Note: the PDK is modified. The flow below ran on ASAP7 with modified .lib files, in which the cells' delays, pin capacitances and power were randomly rescaled. The results are therefore not those of the original ASAP7. The other PDK files (.lef, .gds, wire RC) are unchanged.

===== src/rtl/line_engine_pkg.sv =====
// Shared definitions for the line-draw engine.
//   - FSM state encoding
//   - frame-buffer address packing widths and color width
//   - abs_diff: magnitude of an 11-bit signed coordinate difference
package line_engine_pkg;

  localparam int X_BITS     = 10;
  localparam int Y_BITS     = 10;
  localparam int COLOR_BITS = 24;
  localparam int DIFF_BITS  = X_BITS + 1;
  localparam int ERR_BITS   = 12;

  typedef enum logic [1:0] {
    ST_IDLE       = 2'd0,
    ST_SWAP_STEEP = 2'd1,
    ST_SWAP_ORDER = 2'd2,
    ST_DRAW       = 2'd3
  } line_state_t;

  // |a - b| using a signed 11-bit difference; the result always fits 10 bits.
  function automatic logic [X_BITS-1:0] abs_diff(input logic [X_BITS-1:0] a,
                                                 input logic [X_BITS-1:0] b);
    logic signed [DIFF_BITS-1:0] d;
    d = $signed({1'b0, a}) - $signed({1'b0, b});
    if (d[DIFF_BITS-1]) begin
      abs_diff = X_BITS'(-d);
    end else begin
      abs_diff = X_BITS'(d);
    end
  endfunction

endpackage


===== src/rtl/line_param_regs.sv =====
// Strobe-loaded line parameter registers (x0, y0, x1, y1, color).
// Ports:
//   clk, rst          clock, asynchronous active-high reset
//   load_en           high while the engine is idle; gates every strobe
//   point             coordinate value for the x0/y0/x1/y1 strobes
//   color             pixel color, low 24 bits stored
//   *_valid           per-register load strobes; simultaneous strobes all load
//   x0_r..color_r     latched parameters
module line_param_regs
  import line_engine_pkg::*;
(
  input  logic                  clk,
  input  logic                  rst,
  input  logic                  load_en,
  input  logic [X_BITS-1:0]     point,
  input  logic [31:0]           color,
  input  logic                  color_valid,
  input  logic                  x0_valid,
  input  logic                  y0_valid,
  input  logic                  x1_valid,
  input  logic                  y1_valid,
  output logic [X_BITS-1:0]     x0_r,
  output logic [Y_BITS-1:0]     y0_r,
  output logic [X_BITS-1:0]     x1_r,
  output logic [Y_BITS-1:0]     y1_r,
  output logic [COLOR_BITS-1:0] color_r
);

  // The top color byte is not part of the pixel format.
  logic unused_color_s;
  assign unused_color_s = &{1'b0, color[31:COLOR_BITS]};

  // Parameter register file; loads are ignored while a line is in progress.
  always_ff @(posedge clk or posedge rst) begin
    if (rst) begin
      x0_r    <= '0;
      y0_r    <= '0;
      x1_r    <= '0;
      y1_r    <= '0;
      color_r <= '0;
    end else if (load_en) begin
      if (x0_valid)    x0_r    <= point;
      if (y0_valid)    y0_r    <= point;
      if (x1_valid)    x1_r    <= point;
      if (y1_valid)    y1_r    <= point;
      if (color_valid) color_r <= color[COLOR_BITS-1:0];
    end
  end

endmodule


===== src/rtl/line_engine.sv =====
// Bresenham line rasterizer with a frame-buffer word-write port.
// Ports:
//   clk, rst            clock, asynchronous active-high reset
//   line_color/_valid   color load
//   line_point          coordinate for the x0/y0/x1/y1 strobes
//   line_*_valid        coordinate load strobes (honoured only when idle)
//   line_trigger        start drawing the latched line
//   line_ready          engine idle
//   fb_addr/fb_din/fb_we  pixel write, held while fb_ready is low
//   fb_ready            arbiter accepts the pending write
module line_engine
  import line_engine_pkg::*;
#(
  parameter logic [31:0] FB_BASE = 32'h1000_0000
) (
  input  logic        clk,
  input  logic        rst,
  input  logic [31:0] line_color,
  input  logic [9:0]  line_point,
  input  logic        line_color_valid,
  input  logic        line_x0_valid,
  input  logic        line_y0_valid,
  input  logic        line_x1_valid,
  input  logic        line_y1_valid,
  input  logic        line_trigger,
  output logic        line_ready,
  output logic [31:0] fb_addr,
  output logic [31:0] fb_din,
  output logic [3:0]  fb_we,
  input  logic        fb_ready
);

  line_state_t state_r;

  logic [X_BITS-1:0]     p_x0_s, p_x1_s;
  logic [Y_BITS-1:0]     p_y0_s, p_y1_s;
  logic [COLOR_BITS-1:0] p_color_s;

  // Working endpoints after the steep swap (x/y may be exchanged).
  logic [9:0] ax0_r, ay0_r, ax1_r, ay1_r;
  logic       steep_r;

  // Bresenham state.
  logic [9:0]                 x_r, y_r, x_end_r, dx_r, dy_r;
  logic signed [ERR_BITS-1:0] err_r;
  logic                       ystep_up_r;

  logic       steep_s;
  logic [9:0] ox0_s, oy0_s, ox1_s, oy1_s, odx_s, ody_s;
  logic       oup_s;

  logic signed [ERR_BITS-1:0] e_s, nerr_s;
  logic [9:0]                 nx_s, ny_s;

  line_param_regs u_params (
    .clk         (clk),
    .rst         (rst),
    .load_en     (state_r == ST_IDLE),
    .point       (line_point),
    .color       (line_color),
    .color_valid (line_color_valid),
    .x0_valid    (line_x0_valid),
    .y0_valid    (line_y0_valid),
    .x1_valid    (line_x1_valid),
    .y1_valid    (line_y1_valid),
    .x0_r        (p_x0_s),
    .y0_r        (p_y0_s),
    .x1_r        (p_x1_s),
    .y1_r        (p_y1_s),
    .color_r     (p_color_s)
  );

  // Byte address of a working point; steep lines plot the swapped pair.
  function automatic logic [31:0] pixel_addr(input logic       steep,
                                             input logic [9:0] px,
                                             input logic [9:0] py);
    logic [9:0] ax, ay;
    if (steep) begin
      ax = py;
      ay = px;
    end else begin
      ax = px;
      ay = py;
    end
    pixel_addr = FB_BASE | {10'd0, ay, ax, 2'b00};
  endfunction

  // Steepness test on the latched endpoints.
  always_comb begin
    steep_s = abs_diff(p_y0_s, p_y1_s) > abs_diff(p_x0_s, p_x1_s);
  end

  // Order the working endpoints left-to-right and derive the step terms.
  always_comb begin
    if (ax0_r > ax1_r) begin
      ox0_s = ax1_r;
      oy0_s = ay1_r;
      ox1_s = ax0_r;
      oy1_s = ay0_r;
    end else begin
      ox0_s = ax0_r;
      oy0_s = ay0_r;
      ox1_s = ax1_r;
      oy1_s = ay1_r;
    end
    odx_s = ox1_s - ox0_s;
    ody_s = abs_diff(oy0_s, oy1_s);
    oup_s = (oy0_s < oy1_s);
  end

  // Next Bresenham point, applied when the current pixel retires.
  always_comb begin
    e_s  = err_r - $signed({2'b00, dy_r});
    nx_s = x_r + 10'd1;
    if (e_s[ERR_BITS-1]) begin
      ny_s   = ystep_up_r ? (y_r + 10'd1) : (y_r - 10'd1);
      nerr_s = e_s + $signed({2'b00, dx_r});
    end else begin
      ny_s   = y_r;
      nerr_s = e_s;
    end
  end

  // Control FSM with registered write-port outputs.
  always_ff @(posedge clk or posedge rst) begin
    if (rst) begin
      state_r    <= ST_IDLE;
      line_ready <= 1'b1;
      fb_we      <= 4'h0;
      fb_addr    <= 32'h0;
      fb_din     <= 32'h0;
      ax0_r      <= 10'd0;
      ay0_r      <= 10'd0;
      ax1_r      <= 10'd0;
      ay1_r      <= 10'd0;
      steep_r    <= 1'b0;
      x_r        <= 10'd0;
      y_r        <= 10'd0;
      x_end_r    <= 10'd0;
      dx_r       <= 10'd0;
      dy_r       <= 10'd0;
      err_r      <= 12'sd0;
      ystep_up_r <= 1'b0;
    end else begin
      case (state_r)
        ST_IDLE: begin
          if (line_trigger) begin
            state_r    <= ST_SWAP_STEEP;
            line_ready <= 1'b0;
          end
        end
        ST_SWAP_STEEP: begin
          steep_r <= steep_s;
          if (steep_s) begin
            ax0_r <= p_y0_s;
            ay0_r <= p_x0_s;
            ax1_r <= p_y1_s;
            ay1_r <= p_x1_s;
          end else begin
            ax0_r <= p_x0_s;
            ay0_r <= p_y0_s;
            ax1_r <= p_x1_s;
            ay1_r <= p_y1_s;
          end
          state_r <= ST_SWAP_ORDER;
        end
        ST_SWAP_ORDER: begin
          x_r        <= ox0_s;
          y_r        <= oy0_s;
          x_end_r    <= ox1_s;
          dx_r       <= odx_s;
          dy_r       <= ody_s;
          err_r      <= $signed({2'b00, 1'b0, odx_s[9:1]});
          ystep_up_r <= oup_s;
          state_r    <= ST_DRAW;
        end
        ST_DRAW: begin
          if (fb_we == 4'h0) begin
            // First cycle in DRAW: present the starting pixel.
            fb_we   <= 4'hF;
            fb_addr <= pixel_addr(steep_r, x_r, y_r);
            fb_din  <= {8'h00, p_color_s};
          end else if (fb_ready) begin
            if (x_r == x_end_r) begin
              fb_we      <= 4'h0;
              line_ready <= 1'b1;
              state_r    <= ST_IDLE;
            end else begin
              x_r     <= nx_s;
              y_r     <= ny_s;
              err_r   <= nerr_s;
              fb_addr <= pixel_addr(steep_r, nx_s, ny_s);
            end
          end
        end
        default: begin
          state_r    <= ST_IDLE;
          line_ready <= 1'b1;
          fb_we      <= 4'h0;
        end
      endcase
    end
  end

endmodule


===== config.mk =====
export PLATFORM = asap7
export DESIGN_NAME = line_engine
export DESIGN_NICKNAME = d
export VERILOG_FILES = /design/src/rtl/line_engine_pkg.sv /design/src/rtl/line_param_regs.sv /design/src/rtl/line_engine.sv
export SDC_FILE = /design/constraint.sdc
export NUM_CORES = 1
export LEC_CHECK = 0
export ABC_CLOCK_PERIOD_IN_PS = 3500
export BUFFER_PORTS_ARGS = -buffer_cell BUFx2_ASAP7_75t_R
export CORE_ASPECT_RATIO = 0.5
export CORE_MARGIN = 1.2
export CORE_UTILIZATION = 50
export CORNER = WC
export DETAILED_ROUTE_END_ITERATION = 16
export GPL_TIMING_DRIVEN = 0
export PLACE_DENSITY = 0.7
export SYNTH_ARGS = -nofsm -noshare
export SYNTH_HDL_FRONTEND = slang
export SYNTH_SLANG_ARGS = --single-unit
export WC_NLDM_LIB_FILES = /design/modified/asap7sc7p5t_AO_RVT_SS_nldm_211120.lib /design/modified/asap7sc7p5t_INVBUF_RVT_SS_nldm_220122.lib /design/modified/asap7sc7p5t_OA_RVT_SS_nldm_211120.lib /design/modified/asap7sc7p5t_SIMPLE_RVT_SS_nldm_211120.lib /design/modified/asap7sc7p5t_SEQ_RVT_SS_nldm_220123.lib

===== constraint.sdc =====
# times in ps, capacitances in fF
create_clock -name clk -period 3500 [get_ports clk]
set_input_delay 700 -clock clk [delete_from_list [all_inputs] [get_ports clk]]
set_output_delay 700 -clock clk [all_outputs]
set_load 1 [all_outputs]

===== asap7_excerpts/config.mk =====
# Excerpt of asap7/config.mk
# A value set with ?= is a default, which the design's own settings replace.
export DONT_USE_CELLS          = *x1p*_ASAP7* *xp*_ASAP7*
export DONT_USE_CELLS          += SDF* ICG*
export MIN_ROUTING_LAYER       ?= M2
export MIN_CLK_ROUTING_LAYER   ?= M4
export MAX_ROUTING_LAYER       ?= M7

===== asap7_excerpts/tech.lef =====
# Excerpt of asap7/lef/asap7_tech_1x_201209.lef
LAYER M1
  TYPE ROUTING ;
  DIRECTION VERTICAL ;
  PITCH 0.036 ;
  WIDTH 0.018 ;
END M1
LAYER M2
  TYPE ROUTING ;
  DIRECTION HORIZONTAL ;
  WIDTH 0.018 ;
  PITCH 0.045 0.036 ;
END M2
LAYER M3
  TYPE ROUTING ;
  DIRECTION VERTICAL ;
  PITCH 0.036 ;
  WIDTH 0.018 ;
END M3
LAYER M4
  TYPE ROUTING ;
  DIRECTION HORIZONTAL ;
  PITCH 0.048 ;
  WIDTH 0.024 ;
END M4
LAYER M5
  TYPE ROUTING ;
  DIRECTION VERTICAL ;
  PITCH 0.048 ;
  WIDTH 0.024 ;
END M5
LAYER M6
  TYPE ROUTING ;
  DIRECTION HORIZONTAL ;
  PITCH 0.064 ;
  WIDTH 0.032 ;
END M6
LAYER M7
  TYPE ROUTING ;
  DIRECTION VERTICAL ;
  PITCH 0.064 ;
  WIDTH 0.032 ;
  TYPE ROUTING ;
  DIRECTION VERTICAL ;
END M7
# Excerpt of asap7/lef/asap7sc7p5t_28_R_1x_220121a.lef
SITE asap7sc7p5t
  CLASS CORE ;
  SIZE 0.054 BY 0.270 ;
END asap7sc7p5t

===== asap7_excerpts/setRC.tcl =====
# Excerpt of asap7/setRC.tcl
# Resistance in kohm and capacitance in fF, per um of wire. Final timing uses extracted values instead.
set_layer_rc -layer M2 -resistance 4.62311E-02 -capacitance 1.84542E-01
set_layer_rc -layer M3 -resistance 3.63251E-02 -capacitance 1.53955E-01
set_layer_rc -layer M4 -resistance 2.03083E-02 -capacitance 1.89434E-01
set_layer_rc -layer M5 -resistance 1.93005E-02 -capacitance 1.71593E-01
set_layer_rc -layer M6 -resistance 1.18619E-02 -capacitance 1.76146E-01
set_layer_rc -layer M7 -resistance 1.25311E-02 -capacitance 1.47030E-01
set_wire_rc -signal -resistance 3.23151E-02 -capacitance 1.73323E-01
set_wire_rc -clock -resistance 5.13971E-02 -capacitance 1.44549E-01

===== asap7_excerpts/modified/cells.lib =====
/* modified .lib (not the original values) */
/* Excerpt of the modified library that the flow read. It holds, for a selection of cell families,
   the type with the most total area after synthesis (run 1). Some cells of the worst setup path
   after layout (run 1) are included. Some of that path's arcs have their delay table, with only the
   index points near the path's slews and loads. Of an arc's conditions, only those that set its
   delay on the path are kept. Further tables are examples, with their first few index points only.
   Units and nominal conditions, the same in each file, are given once. Everything else is left out.
   */
/* /design/modified/asap7sc7p5t_AO_RVT_SS_nldm_211120.lib (modified) */
library (asap7sc7p5t_AO_RVT_SS_nldm_211120) {
  delay_model : table_lookup;
  capacitive_load_unit (1,ff);
  leakage_power_unit : "1pW";
  time_unit : "1ps";
  voltage_unit : "1V";
  nom_voltage : 0.63;
  lu_table_template (delay_template_7x7_x1) {
    variable_1 : input_net_transition;
    variable_2 : total_output_net_capacitance;
  }
  power_lut_template (power_template_7x7_x1) {
    variable_1 : input_transition_time;
    variable_2 : total_output_net_capacitance;
  }
  cell (AO21x1_ASAP7_75t_R) {
    area : 0.08748;
    leakage_power () {
      value : 2185.93;
    }
    pin (Y) {
      direction : output;
      function : "(A1 * A2) + (B)";
      max_capacitance : 46.08;
      timing () {
        related_pin : "A2";
        timing_sense : positive_unate;
        timing_type : combinational;
        cell_fall (delay_template_7x7_x1) {
          index_1 ("10, 20");
          index_2 ("0.72, 1.44");
          values ( \
            "34.5835, 39.903", \
            "37.9336, 43.2405" \
          );
        }
      }
      internal_power () {
        related_pin : "B";
        when : "(!A1 * !A2)";
        rise_power (power_template_7x7_x1) {
          index_1 ("5, 10, 20");
          index_2 ("0.72, 1.44");
          values ( \
            "0.105686, 0.109153", \
            "0.102625, 0.106226", \
            "0.0969962, 0.100183" \
          );
        }
      }
    }
    pin (A1) {
      direction : input;
      capacitance : 0.540231;
    }
    pin (A2) {
      direction : input;
      capacitance : 0.554665;
    }
    pin (B) {
      direction : input;
      capacitance : 0.555598;
    }
  }
}
/* /design/modified/asap7sc7p5t_INVBUF_RVT_SS_nldm_220122.lib (modified) */
library (asap7sc7p5t_INVBUF_RVT_SS_nldm_211120) {
  lu_table_template (delay_template_7x7_x1) {
    variable_1 : input_net_transition;
    variable_2 : total_output_net_capacitance;
  }
  cell (BUFx2_ASAP7_75t_R) {
    area : 0.0729;
    leakage_power () {
      value : 2998.58;
    }
    pin (Y) {
      direction : output;
      function : "A";
      max_capacitance : 92.16;
      timing () {
        related_pin : "A";
        timing_sense : positive_unate;
        timing_type : combinational;
        cell_rise (delay_template_7x7_x1) {
          index_1 ("5, 10, 20");
          index_2 ("1.44, 2.88, 5.76");
          values ( \
            "32.2174, 39.2103, 51.9623", \
            "34.7215, 41.7458, 54.3666", \
            "39.464, 46.4249, 59.1887" \
          );
        }
      }
    }
    pin (A) {
      direction : input;
      capacitance : 0.43559;
    }
  }
  cell (INVx1_ASAP7_75t_R) {
    area : 0.04374;
    leakage_power () {
      value : 1096.09;
    }
    pin (Y) {
      direction : output;
      function : "!A";
      max_capacitance : 46.08;
      timing () {
        related_pin : "A";
        timing_sense : negative_unate;
        timing_type : combinational;
        cell_fall (delay_template_7x7_x1) {
          index_1 ("40, 80, 160, 320");
          index_2 ("0.72, 1.44, 2.88, 5.76");
          values ( \
            "26.5851, 34.8296, 47.2478, 67.8913", \
            "35.8524, 47.7373, 65.1611, 90.7891", \
            "48.5162, 64.9273, 88.9368, 125.315", \
            "64.9386, 88.0599, 121.794, 172.614" \
          );
        }
      }
    }
    pin (A) {
      direction : input;
      capacitance : 0.555615;
    }
  }
}
/* /design/modified/asap7sc7p5t_OA_RVT_SS_nldm_211120.lib (modified) */
library (asap7sc7p5t_OA_RVT_SS_nldm_211120) {
  lu_table_template (delay_template_7x7_x1) {
    variable_1 : input_net_transition;
    variable_2 : total_output_net_capacitance;
  }
  cell (OA211x2_ASAP7_75t_R) {
    area : 0.11664;
    leakage_power () {
      value : 2940.58;
    }
    pin (Y) {
      direction : output;
      function : "(A1 * B * C) + (A2 * B * C)";
      max_capacitance : 92.16;
    }
    pin (A1) {
      direction : input;
      capacitance : 0.520396;
    }
    pin (A2) {
      direction : input;
      capacitance : 0.553613;
    }
    pin (B) {
      direction : input;
      capacitance : 0.419683;
    }
    pin (C) {
      direction : input;
      capacitance : 0.431429;
    }
  }
  cell (OAI21x1_ASAP7_75t_R) {
    area : 0.11664;
    pin (Y) {
      direction : output;
      function : "(!A1 * !A2) + (!B)";
      max_capacitance : 46.08;
      timing () {
        related_pin : "B";
        timing_sense : negative_unate;
        timing_type : combinational;
        when : "(!A1 * A2)";
        cell_rise (delay_template_7x7_x1) {
          index_1 ("20, 40");
          index_2 ("0.72, 1.44, 2.88");
          values ( \
            "17.3276, 21.25, 27.5996", \
            "22.8731, 28.3512, 36.8313" \
          );
        }
      }
    }
    pin (A1) {
      direction : input;
      capacitance : 1.18248;
    }
    pin (A2) {
      direction : input;
      capacitance : 1.00552;
    }
    pin (B) {
      direction : input;
      capacitance : 1.34269;
    }
  }
}
/* /design/modified/asap7sc7p5t_SIMPLE_RVT_SS_nldm_211120.lib (modified) */
library (asap7sc7p5t_SIMPLE_RVT_SS_nldm_211120) {
  lu_table_template (delay_template_7x7_x1) {
    variable_1 : input_net_transition;
    variable_2 : total_output_net_capacitance;
  }
  power_lut_template (power_template_7x7_x1) {
    variable_1 : input_transition_time;
    variable_2 : total_output_net_capacitance;
  }
  cell (AND2x2_ASAP7_75t_R) {
    area : 0.08748;
    leakage_power () {
      value : 4155.57;
    }
    pin (Y) {
      direction : output;
      function : "(A * B)";
      max_capacitance : 92.16;
      timing () {
        related_pin : "B";
        timing_sense : positive_unate;
        timing_type : combinational;
        cell_fall (delay_template_7x7_x1) {
          index_1 ("40, 80");
          index_2 ("1.44, 2.88");
          values ( \
            "63.4102, 70.563", \
            "80.6794, 88.489" \
          );
        }
      }
    }
    pin (A) {
      direction : input;
      capacitance : 0.478821;
    }
    pin (B) {
      direction : input;
      capacitance : 0.524715;
    }
  }
  cell (FAx1_ASAP7_75t_R) {
    area : 0.20412;
    pin (CON) {
      direction : output;
      function : "(!A * !B) + (!A * !CI) + (!B * !CI)";
      max_capacitance : 46.08;
    }
    pin (SN) {
      direction : output;
      function : "(A * B * !CI) + (A * !B * CI) + (!A * B * CI) + (!A * !B * !CI)";
      max_capacitance : 46.08;
      timing () {
        related_pin : "CI";
        timing_sense : non_unate;
        timing_type : combinational;
        cell_fall (delay_template_7x7_x1) {
          index_1 ("40, 80, 160, 320");
          index_2 ("2.88, 5.76");
          values ( \
            "183.416, 305.183", \
            "201.373, 320.962", \
            "233.951, 355.017", \
            "286.407, 421.739" \
          );
        }
      }
    }
    pin (A) {
      direction : input;
      capacitance : 1.53009;
    }
    pin (B) {
      direction : input;
      capacitance : 1.67419;
    }
    pin (CI) {
      direction : input;
      capacitance : 1.27045;
    }
  }
  cell (MAJx2_ASAP7_75t_R) {
    area : 0.13122;
    leakage_power () {
      value : 4385.76;
    }
    pin (Y) {
      direction : output;
      function : "(A * B) + (A * C) + (B * C)";
      max_capacitance : 92.16;
    }
    pin (A) {
      direction : input;
      capacitance : 0.505851;
    }
    pin (B) {
      direction : input;
      capacitance : 0.952069;
    }
    pin (C) {
      direction : input;
      capacitance : 0.803185;
    }
  }
  cell (NAND2x1_ASAP7_75t_R) {
    area : 0.08748;
    leakage_power () {
      value : 1825.62;
    }
    pin (Y) {
      direction : output;
      function : "(!A) + (!B)";
      max_capacitance : 46.08;
      timing () {
        related_pin : "A";
        timing_sense : negative_unate;
        timing_type : combinational;
        cell_rise (delay_template_7x7_x1) {
          index_1 ("5, 10, 20");
          index_2 ("0.72, 1.44");
          values ( \
            "22.7953, 30.0233", \
            "25.2991, 32.5893", \
            "30.6865, 37.9324" \
          );
        }
      }
    }
    pin (A) {
      direction : input;
      capacitance : 0.841658;
    }
    pin (B) {
      direction : input;
      capacitance : 0.841244;
    }
  }
  cell (NOR2x1_ASAP7_75t_R) {
    area : 0.08748;
    leakage_power () {
      value : 2245.2;
    }
    pin (Y) {
      direction : output;
      function : "(!A * !B)";
      max_capacitance : 46.08;
      timing () {
        related_pin : "B";
        timing_sense : negative_unate;
        timing_type : combinational;
        cell_rise (delay_template_7x7_x1) {
          index_1 ("80, 160");
          index_2 ("0.72, 1.44");
          values ( \
            "37.362, 49.6751", \
            "45.4201, 62.217" \
          );
        }
      }
    }
    pin (A) {
      direction : input;
      capacitance : 0.723958;
    }
    pin (B) {
      direction : input;
      capacitance : 0.735854;
    }
  }
  cell (OR3x1_ASAP7_75t_R) {
    area : 0.08748;
    leakage_power () {
      value : 2139.1;
    }
    pin (Y) {
      direction : output;
      function : "(A) + (B) + (C)";
      max_capacitance : 46.08;
      timing () {
        related_pin : "A";
        timing_sense : positive_unate;
        timing_type : combinational;
        cell_rise (delay_template_7x7_x1) {
          index_1 ("5, 10");
          index_2 ("0.72, 1.44");
          values ( \
            "21.1759, 26.5405", \
            "23.0956, 28.4866" \
          );
        }
      }
    }
    pin (A) {
      direction : input;
      capacitance : 0.626064;
    }
    pin (B) {
      direction : input;
      capacitance : 0.582429;
    }
    pin (C) {
      direction : input;
      capacitance : 0.583023;
    }
  }
  cell (TIEHIx1_ASAP7_75t_R) {
    area : 0.04374;
    leakage_power () {
      value : 2.61817;
    }
    pin (H) {
      direction : output;
      function : "1";
    }
  }
  cell (XNOR2x2_ASAP7_75t_R) {
    area : 0.16038;
    leakage_power () {
      value : 6559.92;
    }
    pin (Y) {
      direction : output;
      function : "(A * B) + (!A * !B)";
      max_capacitance : 92.16;
      timing () {
        related_pin : "B";
        timing_sense : negative_unate;
        timing_type : combinational;
        when : "!A";
        cell_fall (delay_template_7x7_x1) {
          index_1 ("20, 40, 80");
          index_2 ("1.44, 2.88");
          values ( \
            "55.9515, 61.5495", \
            "61.3654, 66.9726", \
            "69.093, 74.6678" \
          );
        }
      }
      internal_power () {
        related_pin : "B";
        when : "!A";
        rise_power (power_template_7x7_x1) {
          index_1 ("5, 10");
          index_2 ("1.44, 2.88");
          values ( \
            "0.493405, 0.500444", \
            "0.48889, 0.495781" \
          );
        }
      }
    }
    pin (A) {
      direction : input;
      capacitance : 0.84806;
    }
    pin (B) {
      direction : input;
      capacitance : 0.807264;
    }
  }
}
/* /design/modified/asap7sc7p5t_SEQ_RVT_SS_nldm_220123.lib (modified) */
library (asap7sc7p5t_SEQ_RVT_SS_nldm_220123) {
  lu_table_template (delay_template_7x7) {
    variable_1 : input_net_transition;
    variable_2 : total_output_net_capacitance;
  }
  power_lut_template (passive_power_template_7x1) {
    variable_1 : input_transition_time;
  }
  cell (DFFASRHQNx1_ASAP7_75t_R) {
    area : 0.37908;
    leakage_power () {
      value : 4925.4;
    }
    pin (QN) {
      direction : output;
      function : "IQN";
      max_capacitance : 46.08;
      timing () {
        related_pin : "CLK";
        timing_sense : non_unate;
        timing_type : rising_edge;
        cell_rise (delay_template_7x7) {
          index_1 ("20, 40");
          index_2 ("1.44, 2.88");
          values ( \
            "114.08, 131.334", \
            "122.94, 140.191" \
          );
        }
      }
    }
    pin (CLK) {
      direction : input;
      capacitance : 0.407943;
      internal_power () {
        when : "(!D * !RESETN * !SETN * !QN)";
        rise_power (passive_power_template_7x1) {
          index_1 ("5, 10, 20");
          values ( \
            "0.233495, 0.231766, 0.229027" \
          );
        }
      }
    }
    pin (D) {
      direction : input;
      capacitance : 0.496142;
    }
    pin (RESETN) {
      direction : input;
      capacitance : 0.661783;
    }
    pin (SETN) {
      direction : input;
      capacitance : 0.964825;
    }
    ff (IQN,IQNN) {
      clear : "!SETN";
      clocked_on : "CLK";
      next_state : "!D";
      preset : "!RESETN";
    }
  }
}

(results with the modified .lib)
-- The excerpt's cells in the synthesized netlist (run 1)
- instances and area (library cell ; count ; area (µm²)):
    DFFASRHQNx1 ; 217 ; 82.260
    XNOR2x2 ; 109 ; 17.481
    AO21x1 ; 167 ; 14.609
    OA211x2 ; 119 ; 13.880
    NAND2x1 ; 150 ; 13.122
    BUFx2 ; 148 ; 10.789
    OR3x1 ; 119 ; 10.410
    INVx1 ; 223 ; 9.754
    AND2x2 ; 79 ; 6.911
    MAJx2 ; 44 ; 5.774
    NOR2x1 ; 43 ; 3.762
    FAx1 ; 11 ; 2.245
    OAI21x1 ; 18 ; 2.100
    TIEHIx1 ; 1 ; 0.044
    types not in the excerpt (37) ; 515 ; 61.105
    all cells ; 1963 ; 254.246

-- Slew, load and delay along the final worst setup path (run 1)
Extracted parasitics: loads include the wires, and delays are computed at the effective capacitance, not at the whole load.
- path kind: flip-flop to flip-flop
- clock arrival at the launching flip-flop: 164.6 ps
- arc by arc (library cell ; arc ; edge in and out ; wire delay to the input (ps) ; input transition (ps) ; load (fF) ; cell delay (ps) ; output arrival (ps)):
    DFFASRHQNx1 ; CLK -> QN ; rise -> rise ; 0.0 ; 32.2 ; 1.49 ; 120.1 ; 284.7
    INVx1 ; A -> Y ; rise -> fall ; 0.1 ; 53.9 ; 1.54 ; 40.3 ; 325.1
    AND2x2 ; B -> Y ; fall -> fall ; 0.0 ; 42.5 ; 1.48 ; 64.6 ; 389.7
    FAx1 ; CI -> CON ; fall -> rise ; 0.1 ; 27.1 ; 2.35 ; 77.0 ; 466.9
    FAx1 ; CI -> SN ; rise -> fall ; 0.3 ; 142.7 ; 3.88 ; 267.4 ; 734.6
    FAx1 ; B -> CON ; fall -> rise ; 0.4 ; 257.9 ; 1.64 ; 139.9 ; 874.9
    INVx1 ; A -> Y ; rise -> fall ; 0.1 ; 180.1 ; 1.03 ; 58.0 ; 932.9
    MAJx2 ; B -> Y ; fall -> fall ; 0.0 ; 67.1 ; 0.89 ; 81.8 ; 1014.7
    MAJx2 ; C -> Y ; fall -> fall ; 0.1 ; 25.0 ; 1.76 ; 66.9 ; 1081.7
    MAJx2 ; C -> Y ; fall -> fall ; 0.2 ; 31.4 ; 0.93 ; 64.9 ; 1146.7
    MAJx2 ; C -> Y ; fall -> fall ; 0.0 ; 25.7 ; 2.22 ; 69.4 ; 1216.2
    MAJx2 ; B -> Y ; fall -> fall ; 0.3 ; 34.5 ; 0.88 ; 69.1 ; 1285.6
    MAJx2 ; C -> Y ; fall -> fall ; 0.1 ; 24.7 ; 0.59 ; 60.6 ; 1346.3
    INVx1 ; A -> Y ; fall -> rise ; 0.0 ; 22.8 ; 1.32 ; 29.8 ; 1376.1
    FAx1 ; CI -> CON ; rise -> fall ; 0.1 ; 37.3 ; 3.47 ; 76.6 ; 1452.8
    NOR2x1 ; B -> Y ; fall -> rise ; 0.4 ; 120.7 ; 0.88 ; 44.8 ; 1498.0
    XNOR2x2 ; B -> Y ; rise -> fall ; 0.1 ; 62.3 ; 0.62 ; 62.5 ; 1560.5
    AO21x1 ; A2 -> Y ; fall -> fall ; 0.0 ; 15.3 ; 1.42 ; 41.5 ; 1602.0
    OAI21x1 ; B -> Y ; fall -> rise ; 0.1 ; 27.1 ; 0.58 ; 18.4 ; 1620.5
- arrival: 1620.6 ps
- required time: 3616.8 ps
- setup slack: 1996.2 ps

(results with the modified .lib)
==> metrics.txt, run 1 <==
GRT Total Usage 0.114; Reg power frac 0.195; share of cells above drive strength 1 0.373; Pint 0.336 mW; status finished clean; post-cts resize count 0; maximum buffer depth of the clock tree 3; worst path arrival time 1621 ps; fillers 2749; clock period minus worst slack 1504 ps; H-tree Lvls 1; CTS tree done; HP Class reg -> reg; most instantiated cells after synthesis 223 x INVx1, 217 x DFFASRHQNx1, 167 x AO21x1; Clock Power Share 0.069; CTS Root Cell BUFx8; post-route ant nets 0; Die W 34.3 um; Crit Path Category reg -> reg; cell mode on critical path MAJx2; DR WL M3 3.08 mm; Synth top area share 0.324; XOR/XNOR Fraction of Synth Area 0.0884; PD cells 1990 mW/mm^2; max-slew violation count 0; leakage 4260 nW; post-synthesis cell type count 51; vias in the first global route 16500; worst vdd ir 0.00101 V; Layout Skew 14.7 ps; cts hold-fix bufs 0; Die Footprint 629 um^2; Via density 7.81; Skew-Pair Late Insertion Delay 165 ps; crit path launch type flop; Max FO, Critical Path 4; Synth async-reset ratio 1.00; placed cells 2446; Seq/Total Area, Yosys 0.324; Simple-Gate Fraction of Synth Area 0.190; Remaining DRCs 0; synthesized-area fraction occupied by adder cells 0.0315; Critical Path RT 3617 ps; Hold Fails Final Rpt 0; number of placement rows 58; DP Wirelength 4.89 mm; # diodes 0; top-count cell post-synth INVx1; Final Setup Violations 0; RSZ-0062 raised after global routing false; predominant post-synthesis flop cell DFFASRHQNx1; final wirelength 6.14 mm; total power 0.566 mW; worst setup margin 1996 ps; Synth-to-Final Area Change 11.8%; total negative slack 0 ps; Placement Setup Slack 2009 ps; M2 Wirelength 2.31 mm; postcts setup bufs 0; first drt pass iteration count 4; FF+latch count, synth 217; Util after Layout 0.571; total CTS buffers 15; CP endpoint kind flop; wire length per cell 2.49 um; sw power 0.226 mW; grt ovf 0; Fmax 665 MHz; clk sink count 217; M4 WL 646 um; Sw Ratio 0.399; fin crit share 0.430; largest net degree at the start of global routing 23; CP max-delay cell FAx1; Post-Syn Instances 1963; area leader, netlist DFFASRHQNx1; Critical Path, Cell by Cell INVx1 -> AND2x2 -> FAx1 -> FAx1 -> FAx1 -> INVx1 -> MAJx2 -> MAJx2 -> MAJx2 -> MAJx2 -> MAJx2 -> MAJx2 -> INVx1 -> FAx1 -> NOR2x1 -> XNOR2x2 -> AO21x1 -> OAI21x1; fin cells 2471; Vias 19300; CTS clk-pin slew, worst paths 32 ps; MaxCap Viol Count 0; core area 498 um^2; Logic pwr share 0.736; largest cells by area after synthesis DFFASRHQNx1 32%, XNOR2x2 6.9%, AO21x1 5.7%, OA211x2 5.5%, NAND2x1 5.2%; Mapped Area 254 um^2; Die Span Y 18.3 um; Synth Area per Inst 0.130 um^2; Ys Warns 1; # IOs 120; Slew headroom 0.142; DRT iter0 DRCs 567; first-pass GRT wire length 9.28 mm; critical path's largest stage delay 267 ps; final net count 2379; Port-buffer cells 91; post-synthesis compound-gate area fraction 0.271; largest family of logic cells by synthesized area compound AO/OA/AOI/OAI gates; initial core utilization 0.510; measured slew at the worst slew-check pin 274 ps; GP Congestion 0.605
layer usage:
| metal | vias up | GRT usage | share of wire |
|---|---|---|---|
| M1 | 7176 | - | - |
| M2 | 10800 | 0.275 | 0.38 |
| M3 | 1227 | 0.241 | 0.50 |
| M4 | 128 | 0.0234 | 0.11 |
| M5 | 4 | 0.0128 | 0.017 |
| M6 | 0 | 0 | 0 |
| M7 | - | 0 | 0 |
final timing paths:
check	end	slack, ps	from	depth (start not counted)
setup / recovery	err_r[10]$_DFFE_PP0P_	1996	dy_r[0]$_DFFE_PP0P_	18
setup reg to reg	err_r[10]$_DFFE_PP0P_	1996	dy_r[0]$_DFFE_PP0P_	18
min in group asynchronous	x_end_r[4]$_DFFE_PP0P_	553	rst	2
hold reg to reg	fb_din[6]$_DFFE_PP0P_	107	fb_din[6]$_DFFE_PP0P_	1
hold / removal	fb_din[6]$_DFFE_PP0P_	107	fb_din[6]$_DFFE_PP0P_	1
max in group asynchronous	u_params.y1_r[4]$_DFFE_PP0P_	2639	rst	6
power groups by stage:
stage | clock network [mW] | registers, mW | logic (mW)
floorplan | 0 | 0.111 | 0.367
finish | 0.0389 | 0.111 | 0.417
CTS | 0.0392 | 0.110 | 0.415
global route | 0.0413 | 0.112 | 0.434
global placement | 0 | 0.114 | 0.411
detailed placement | 0 | 0.112 | 0.414
cells in the final DEF, fill, tap and decap left out, types with 5 or more instances in the layout:
master         n
BUFx16f       12
AO221x1       20
OA21x2       124
BUFx12f       10
AO32x1        22
OR2x2         22
AO21x1       167
AO22x1        14
AO222x2        5
AND4x1        22
AOI211x1       5
BUFx2        241
BUFx3         16
OR3x1        119
NAND3x1        5
OAI21x1       18
INVx2         10
MAJx2         44
NOR2x1        43
OR4x1         18
AOI22x1       45
AND3x1        60
NAND2x1      150
AND2x2        79
XOR2x2        29
XNOR2x2      109
INVx1        222
AOI21x1       47
BUFx6f         9
DFFASRHQNx1  217
OA211x2      119
AO211x2        5
FAx1          11
TIEHIx1      217
TIELOx1       19
sequential cells by signal, indices dropped and copies added (netlist names), 2 cells and up:
name and count:
fb_addr 21, dy_r 10, u_params.x1_r 10, err_r 12, dx_r 10, x_end_r 10
u_params.x0_r 10, u_params.y0_r 10, fb_din 24, ax1_r 10, ay0_r 10, u_params.color_r 24
y_r 10, u_params.y1_r 10, ay1_r 10, state_r 2, ax0_r 10, x_r 10
layout make-up:
type	instances	area, um^2	area share
sequential	217	82.3	0.289
inverter	235	10.5	0.0370
buffer	174	13.8	0.0484
timing repair buffer	103	9.70	0.0341
tap	146	4.26	0.0150
clock buffer	20	4.87	0.0171
multi-input combinational	1335	148	0.519
clock inverter	5	0.933	0.00328
tie	236	10.3	0.0363
kinds of logic (layout without fill, tap and decap cells):
logic type | count (synthesis) | in the layout
flops | 217 | 217
xor+xnor | 140 | 140
compound gates | 609 | 609
buf+inv | 409 | 537
simple gates | 531 | 531
other cells | 2 | 236
fa+ha+maj | 55 | 55
worst max-delay path, delay by kind of cell, from the launching register on:
kind | cells | cell delay, ps
AND/OR/NAND/NOR | 2 | 109
XOR/XNOR | 1 | 62
buffers and inverters | 3 | 128
adder cells (fa/ha/maj) | 10 | 974
AO/OA/AOI/OAI | 2 | 60
flip-flops | 1 | 120
through the flow:
step,cell area (um^2),hold WS [ps]
3_5_place_dp,278,110
4_1_cts,284,109
5_1_grt,284,112
3_3_place_gp,275,109
2_1_floorplan,264,104
6_report,284,107
Note: power is estimated with default switching activity, not from simulation.
==> run 2: changes to the inputs <==
--- a/config.mk
+++ b/config.mk
@@ -5,7 +5,7 @@
 export SDC_FILE = /design/constraint.sdc
 export NUM_CORES = 1
 export LEC_CHECK = 0
-export ABC_CLOCK_PERIOD_IN_PS = 3500
+export ABC_CLOCK_PERIOD_IN_PS = 1490
 export BUFFER_PORTS_ARGS = -buffer_cell BUFx2_ASAP7_75t_R
 export CORE_ASPECT_RATIO = 0.5
 export CORE_MARGIN = 1.2
==> constraint.sdc (replaced) <==
# times in ps, capacitances in fF
create_clock -name clk -period 1490 [get_ports clk]
set_input_delay 298 -clock clk [delete_from_list [all_inputs] [get_ports clk]]
set_output_delay 298 -clock clk [all_outputs]
set_load 1 [all_outputs]
(results with the modified .lib)
==> metrics.txt, run 2 (synthesized netlist as in run 1, its figures left out) <==
worst r2r src u_params.x1_r[0]$_DFFE_PP0P_ (was dy_r[0]$_DFFE_PP0P_); Remaining DRCs 0 (unchanged); worst path arrival time 1521 ps (was 1621 ps); CTS Root Cell BUFx8 (unchanged); Reg power frac 0.196 (was 0.195); leakage 4210 nW (was 4260 nW); Max FO, Critical Path 10 (was 4); M2 Wirelength 2.29 mm (was 2.31 mm); crit path launch type flop (unchanged); wire length per cell 2.50 um (was 2.49 um); Fmax 713 MHz (was 665 MHz); measured slew at the worst slew-check pin 262 ps (was 274 ps); fin crit share 0.942 (was 0.430); fin cells 2465 (was 2471); most common cell after layout, fill and taps aside BUFx2 (unchanged); DP Area 277 um^2 (was 278 um^2); Critical Path RT 1608 ps (was 3617 ps); DRT iter0 DRCs 488 (was 567); Port-buffer cells 91 (unchanged); Final Setup Violations 0 (unchanged); worst setup margin 86.8 ps (was 1996 ps); final net count 2374 (was 2379); first-pass GRT wire length 9.35 mm (was 9.28 mm); Logic pwr share 0.737 (was 0.736); initial core utilization 0.510 (unchanged); M4 WL 668 um (was 646 um); # diodes 0 (unchanged); RSZ-0062 raised after global routing false (unchanged); HP Class reg -> reg (unchanged); # IOs 120 (unchanged); commonest non-fill, non-tap cells in the layout 241 x BUFx2, 222 x INVx1, 217 x DFFASRHQNx1, 217 x TIEHIx1, 167 x AO21x1 (unchanged); Critical Path Source u_params.x1_r[0]$_DFFE_PP0P_ (was dy_r[0]$_DFFE_PP0P_); grt ovf 0 (unchanged); Skew-Pair Late Insertion Delay 160 ps (was 165 ps); Crit Path Category reg -> reg (unchanged); Die Span Y 18.3 um (unchanged); GRT Total Usage 0.114 (about the same); Sw Ratio 0.401 (was 0.399); first drt pass iteration count 4 (unchanged); Vias 19500 (was 19300); final wirelength 6.15 mm (was 6.14 mm); hold path start fb_din[2]$_DFFE_PP0P_ (was fb_din[6]$_DFFE_PP0P_); Layout Skew 13.1 ps (was 14.7 ps); post-route ant nets 0 (unchanged); max-slew violation count 0 (unchanged); GP Congestion 0.614 (was 0.605); number of placement rows 58 (unchanged); CTS tree done (unchanged); MaxCap Viol Count 0 (unchanged); PD cells 4680 mW/mm^2 (was 1990 mW/mm^2); H-tree Lvls 1 (unchanged); Synth-to-Final Area Change 11.1% (was 11.8%); clock period minus worst slack 1403 ps (was 1504 ps); CP endpoint kind flop (unchanged); Hold Fails Final Rpt 0 (unchanged); core area 498 um^2 (unchanged); Pint 0.788 mW (was 0.336 mW); Die W 34.3 um (unchanged); clk sink count 217 (unchanged); share of cells above drive strength 1 0.371 (was 0.373); final instance area 282 um^2 (was 284 um^2); Util after Layout 0.567 (was 0.571); cts hold-fix bufs 0 (unchanged); largest net degree at the start of global routing 45 (was 23); total CTS buffers 15 (unchanged); Via density 7.90 (was 7.81); status finished clean (unchanged); CTS clk-pin slew, worst paths 30 ps (was 32 ps); vias in the first global route 16900 (was 16500); DR WL M3 3.06 mm (was 3.08 mm); Slew headroom 0.181 (was 0.142); sw power 0.530 mW (was 0.226 mW); Placement Setup Slack -0.831 ps (was 2009 ps); placed cells 2439 (was 2446); total power 1.32 mW (was 0.566 mW); DP Wirelength 4.88 mm (was 4.89 mm); maximum buffer depth of the clock tree 3 (unchanged); Die Footprint 629 um^2 (unchanged); Largest regs fb_din: 24 flops, u_params.color_r: 24 flops, fb_addr: 21 flops (unchanged); worst vdd ir 0.00228 V (was 0.00101 V); Clock Power Share 0.067 (was 0.069)
[run 2: cell types whose count changed in the layout (fill, tap and decap cells not counted), sizes merged]
cell and change:
BUF -6, CKINVDC -2, INV +2
[run 2: area by class of cell]
type                    count  area [um^2]
well taps                 146         4.26
inverters                 235         10.6
multi-input cells        1335          148
clock buffers              19         4.75
clock inverters             5        0.408
plain buffers             174         13.8
tie cells                 236         10.3
fillers                  2777          216
repair buffers             98         8.41
flip-flops and latches    217         82.3
[run 2: power groups by stage]
stage	logic (mW)	clock network [mW]	registers [mW]
finish	0.975	0.0884	0.259
global route	1.02	0.0934	0.262
CTS	0.972	0.0890	0.259
detailed placement	0.969	0	0.262
global placement	0.961	0	0.264
floorplan	0.858	0	0.257
[run 2: path summary, 6_finish.rpt]
kind                                                end  slack (ps)  depth (start not counted)
max in group asynchronous        fb_din[12]$_DFFE_PP0P_        1006                          5
setup reg to reg                   ax1_r[5]$_DFFE_PP0P_          87                         18
min in group asynchronous  u_params.x0_r[8]$_DFFE_PP0P_         169                          2
hold / removal                    fb_din[2]$_DFFE_PP0P_         108                          1
setup / recovery                   ax1_r[5]$_DFFE_PP0P_          87                         18
hold reg to reg                   fb_din[2]$_DFFE_PP0P_         108                          1
[run 2: routing by layer]
layer  vias to the layer above  share of wire  global-route usage
M7                           -              0                   0
M6                           0              0                   0
M5                           2          0.022              0.0156
M4                         131           0.11              0.0235
M3                        1185           0.50               0.239
M2                       11000           0.37               0.276
M1                        7167              -                   -
[run 2: metrics by stage]
step	setup TNS [ps]	hold slack, ps
after floorplan	0	104
after global placement	-195	109
after detailed placement	-0.831	109
after CTS	0	109
after global routing	0	111
final	0	108
[run 2: timing repair]
action / CTS / global route
setup buffers: 1 / 1
gates cloned: 0 / 0
pin swaps: 1 / 1
setup endpoints to repair: 1 / 1
gates resized for setup: 0 / 0
[run 2: critical path: stages, from the launching register on]
cell	delay, ps
DFFASRHQNx1	136
INVx1	87
AND2x2	84
FAx1	64
AND2x4	83
AO221x1	70
AO221x1	68
AO222x2	92
NAND2x2	86
AND2x2	76
XNOR2x2	60
XNOR2x2	41
OR3x1	57
AOI21x1	34
AND4x1	75
BUFx3	56
BUFx2	81
OR3x1	49
OA211x2	58
==> run 3: changes to the inputs <==
--- a/config.mk
+++ b/config.mk
@@ -5,8 +5,7 @@
 export SDC_FILE = /design/constraint.sdc
 export NUM_CORES = 1
 export LEC_CHECK = 0
-export ABC_CLOCK_PERIOD_IN_PS = 1490
-export BUFFER_PORTS_ARGS = -buffer_cell BUFx2_ASAP7_75t_R
+export BUFFER_PORTS_ARGS = -buffer_cell BUFx4_ASAP7_75t_R
 export CORE_ASPECT_RATIO = 0.5
 export CORE_MARGIN = 1.2
 export CORE_UTILIZATION = 50
(results with the modified .lib)
==> metrics.txt, run 3 (synthesized netlist as in run 1, its figures left out) <==
fin crit share 0.938 (was 0.942); leakage 4340 nW (was 4210 nW); first-pass GRT wire length 9.27 mm (was 9.35 mm); Largest regs fb_din: 24 flops, u_params.color_r: 24 flops, fb_addr: 21 flops (unchanged); total CTS buffers 15 (unchanged); Die W 34.3 um (unchanged); Synth-to-Final Area Change 12.5% (was 11.1%); Skew-Pair Late Insertion Delay 164 ps (was 160 ps); critical path's largest stage delay 155 ps (was 136 ps); # diodes 0 (unchanged); DR WL M3 3.10 mm (was 3.06 mm); post-route ant nets 0 (unchanged); vias in the first global route 16600 (was 16900); Crit Path Category reg -> reg (unchanged); MaxCap Viol Count 0 (unchanged); Via density 7.81 (was 7.90); max-slew violation count 0 (unchanged); DP Wirelength 4.88 mm (about the same); most common cell after layout, fill and taps aside INVx1 (was BUFx2); CP endpoint kind flop (unchanged); PD cells 4660 mW/mm^2 (was 4680 mW/mm^2); CTS clk-pin slew, worst paths 30 ps (about the same); Final Setup Violations 0 (unchanged); status finished clean (unchanged); CTS Root Cell BUFx8 (unchanged); worst path arrival time 1515 ps (was 1521 ps); Layout Skew 14.6 ps (was 13.1 ps); final net count 2376 (was 2374); number of placement rows 58 (unchanged); first drt pass iteration count 4 (unchanged); initial core utilization 0.510 (unchanged); Vias 19300 (was 19500); CTS tree done (unchanged); Critical Path, Cell by Cell INVx1 -> AND2x2 -> FAx1 -> BUFx3 -> FAx1 -> FAx1 -> INVx1 -> MAJx2 -> MAJx2 -> MAJx2 -> MAJx2 -> MAJx2 -> MAJx2 -> INVx1 -> FAx1 -> AND3x1 -> OAI21x1 -> AO21x1 -> OAI21x1 (was INVx1 -> AND2x2 -> FAx1 -> AND2x4 -> AO221x1 -> AO221x1 -> AO222x2 -> NAND2x2 -> AND2x2 -> XNOR2x2 -> XNOR2x2 -> OR3x1 -> AOI21x1 -> AND4x1 -> BUFx3 -> BUFx2 -> OR3x1 -> OA211x2); GP Congestion 0.610 (was 0.614); worst setup margin 92.1 ps (was 86.8 ps); GRT Total Usage 0.114 (about the same); Port-buffer cells 91 (unchanged); total negative slack 0 ps (unchanged); DRT iter0 DRCs 579 (was 488); crit path launch type flop (unchanged); commonest non-fill, non-tap cells in the layout 222 x INVx1, 217 x DFFASRHQNx1, 217 x TIEHIx1, 167 x AO21x1, 152 x BUFx2 (was 241 x BUFx2, 222 x INVx1, 217 x DFFASRHQNx1, 217 x TIEHIx1, 167 x AO21x1); share of cells above drive strength 1 0.372 (was 0.371); post-cts resize count 0 (unchanged); largest net degree at the start of global routing 41 (was 45); Slew headroom 0.200 (was 0.181); Die Span Y 18.3 um (unchanged); cell mode on critical path MAJx2; core area 498 um^2 (unchanged); final wirelength 6.14 mm (was 6.15 mm); HP Class reg -> reg (unchanged); clk sink count 217 (unchanged); Die Footprint 629 um^2 (unchanged); H-tree Lvls 1 (unchanged); CP max-delay cell FAx1 (was DFFASRHQNx1); RSZ-0062 raised after global routing false (unchanged); # IOs 120 (unchanged); Remaining DRCs 0 (unchanged); maximum buffer depth of the clock tree 3 (unchanged); worst vdd ir 0.00250 V (was 0.00228 V); cts hold-fix bufs 0 (unchanged); M2 Wirelength 2.29 mm (about the same); Placement Setup Slack 2.21 ps (was -0.831 ps); final hold slack 107 ps (was 108 ps); measured slew at the worst slew-check pin 256 ps (was 262 ps); Max FO, Critical Path 4 (was 10); grt ovf 0 (unchanged); Fmax 715 MHz (was 713 MHz); Critical Path RT 1607 ps (was 1608 ps); wire length per cell 2.49 um (was 2.50 um); Util after Layout 0.574 (was 0.567); M4 WL 647 um (was 668 um); clock period minus worst slack 1398 ps (was 1403 ps); Hold Fails Final Rpt 0 (unchanged)
==> run 3: cell types whose count changed in the layout (fill, tap and decap cells not counted), sizes merged <==
cell / before / now
CKINVDC: 0 / 2
BUF: 291 / 295
INV: 240 / 238
==> run 3: stage by stage <==
step	area, um^2	power [mW]	std cells
6_report	286	1.33	2469
5_1_grt	286	1.38	2469
4_1_cts	286	1.33	2468
3_5_place_dp	280	1.24	2440
3_3_place_gp	278	1.23	2434
2_1_floorplan	264	1.12	2197
==> run 3: area by class of cell <==
cell class | count | area, um^2
buffer | 174 | 13.8
clock buffer | 21 | 4.90
clock inverter | 5 | 0.948
fill | 2732 | 212
inverter | 235 | 10.6
multi-input combinational | 1335 | 148
sequential | 217 | 82.3
tap | 146 | 4.26
tie | 236 | 10.3
timing repair buffer | 100 | 11.5
==> run 3: layer usage <==
| metal | global-route usage | up-vias | part of all wire |
|---|---|---|---|
| M3 | 0.241 | 1225 | 0.50 |
| M2 | 0.277 | 10800 | 0.37 |
| M7 | 0 | - | 0 |
| M6 | 0 | 0 | 0 |
| M5 | 0.0135 | 0 | 0.019 |
| M4 | 0.0194 | 127 | 0.11 |
| M1 | - | 7171 | - |
==> run 3: timing repair <==
action,CTS,global route
pin swaps,1,1
endpoints found under the hold margin,0,0
setup buffers,2,1
setup endpoints to repair,1,1
cloned,0,0
==> run 3: path summary, 6_finish.rpt <==
kind	slack, ps	from	endpoint	cells after the start
max	92	dy_r[0]$_DFFE_PP0P_	err_r[11]$_DFFE_PP0P_	19
min	107	fb_din[7]$_DFFE_PP0P_	fb_din[7]$_DFFE_PP0P_	1
max reg2reg	92	dy_r[0]$_DFFE_PP0P_	err_r[11]$_DFFE_PP0P_	19
min reg2reg	107	fb_din[7]$_DFFE_PP0P_	fb_din[7]$_DFFE_PP0P_	1
max in group asynchronous	1052	rst	u_params.color_r[22]$_DFFE_PP0P_	5
min in group asynchronous	167	rst	u_params.x1_r[5]$_DFFE_PP0P_	2
==> run 3: worst max-delay path: cells and delay by family (launching register included) <==
family	cells	cell delay [ps]
fa+ha+maj	10	778
simple gates	2	171
flops	1	120
compound gates	3	92
buf+inv	4	189
==> run 3: power breakdown <==
part	internal (mW)	leakage, nW	total (mW)	switching, mW
Combinational	0.533	3470	0.984	0.448
Clock	0.0421	176	0.0907	0.0485
Sequential	0.221	686	0.259	0.0368
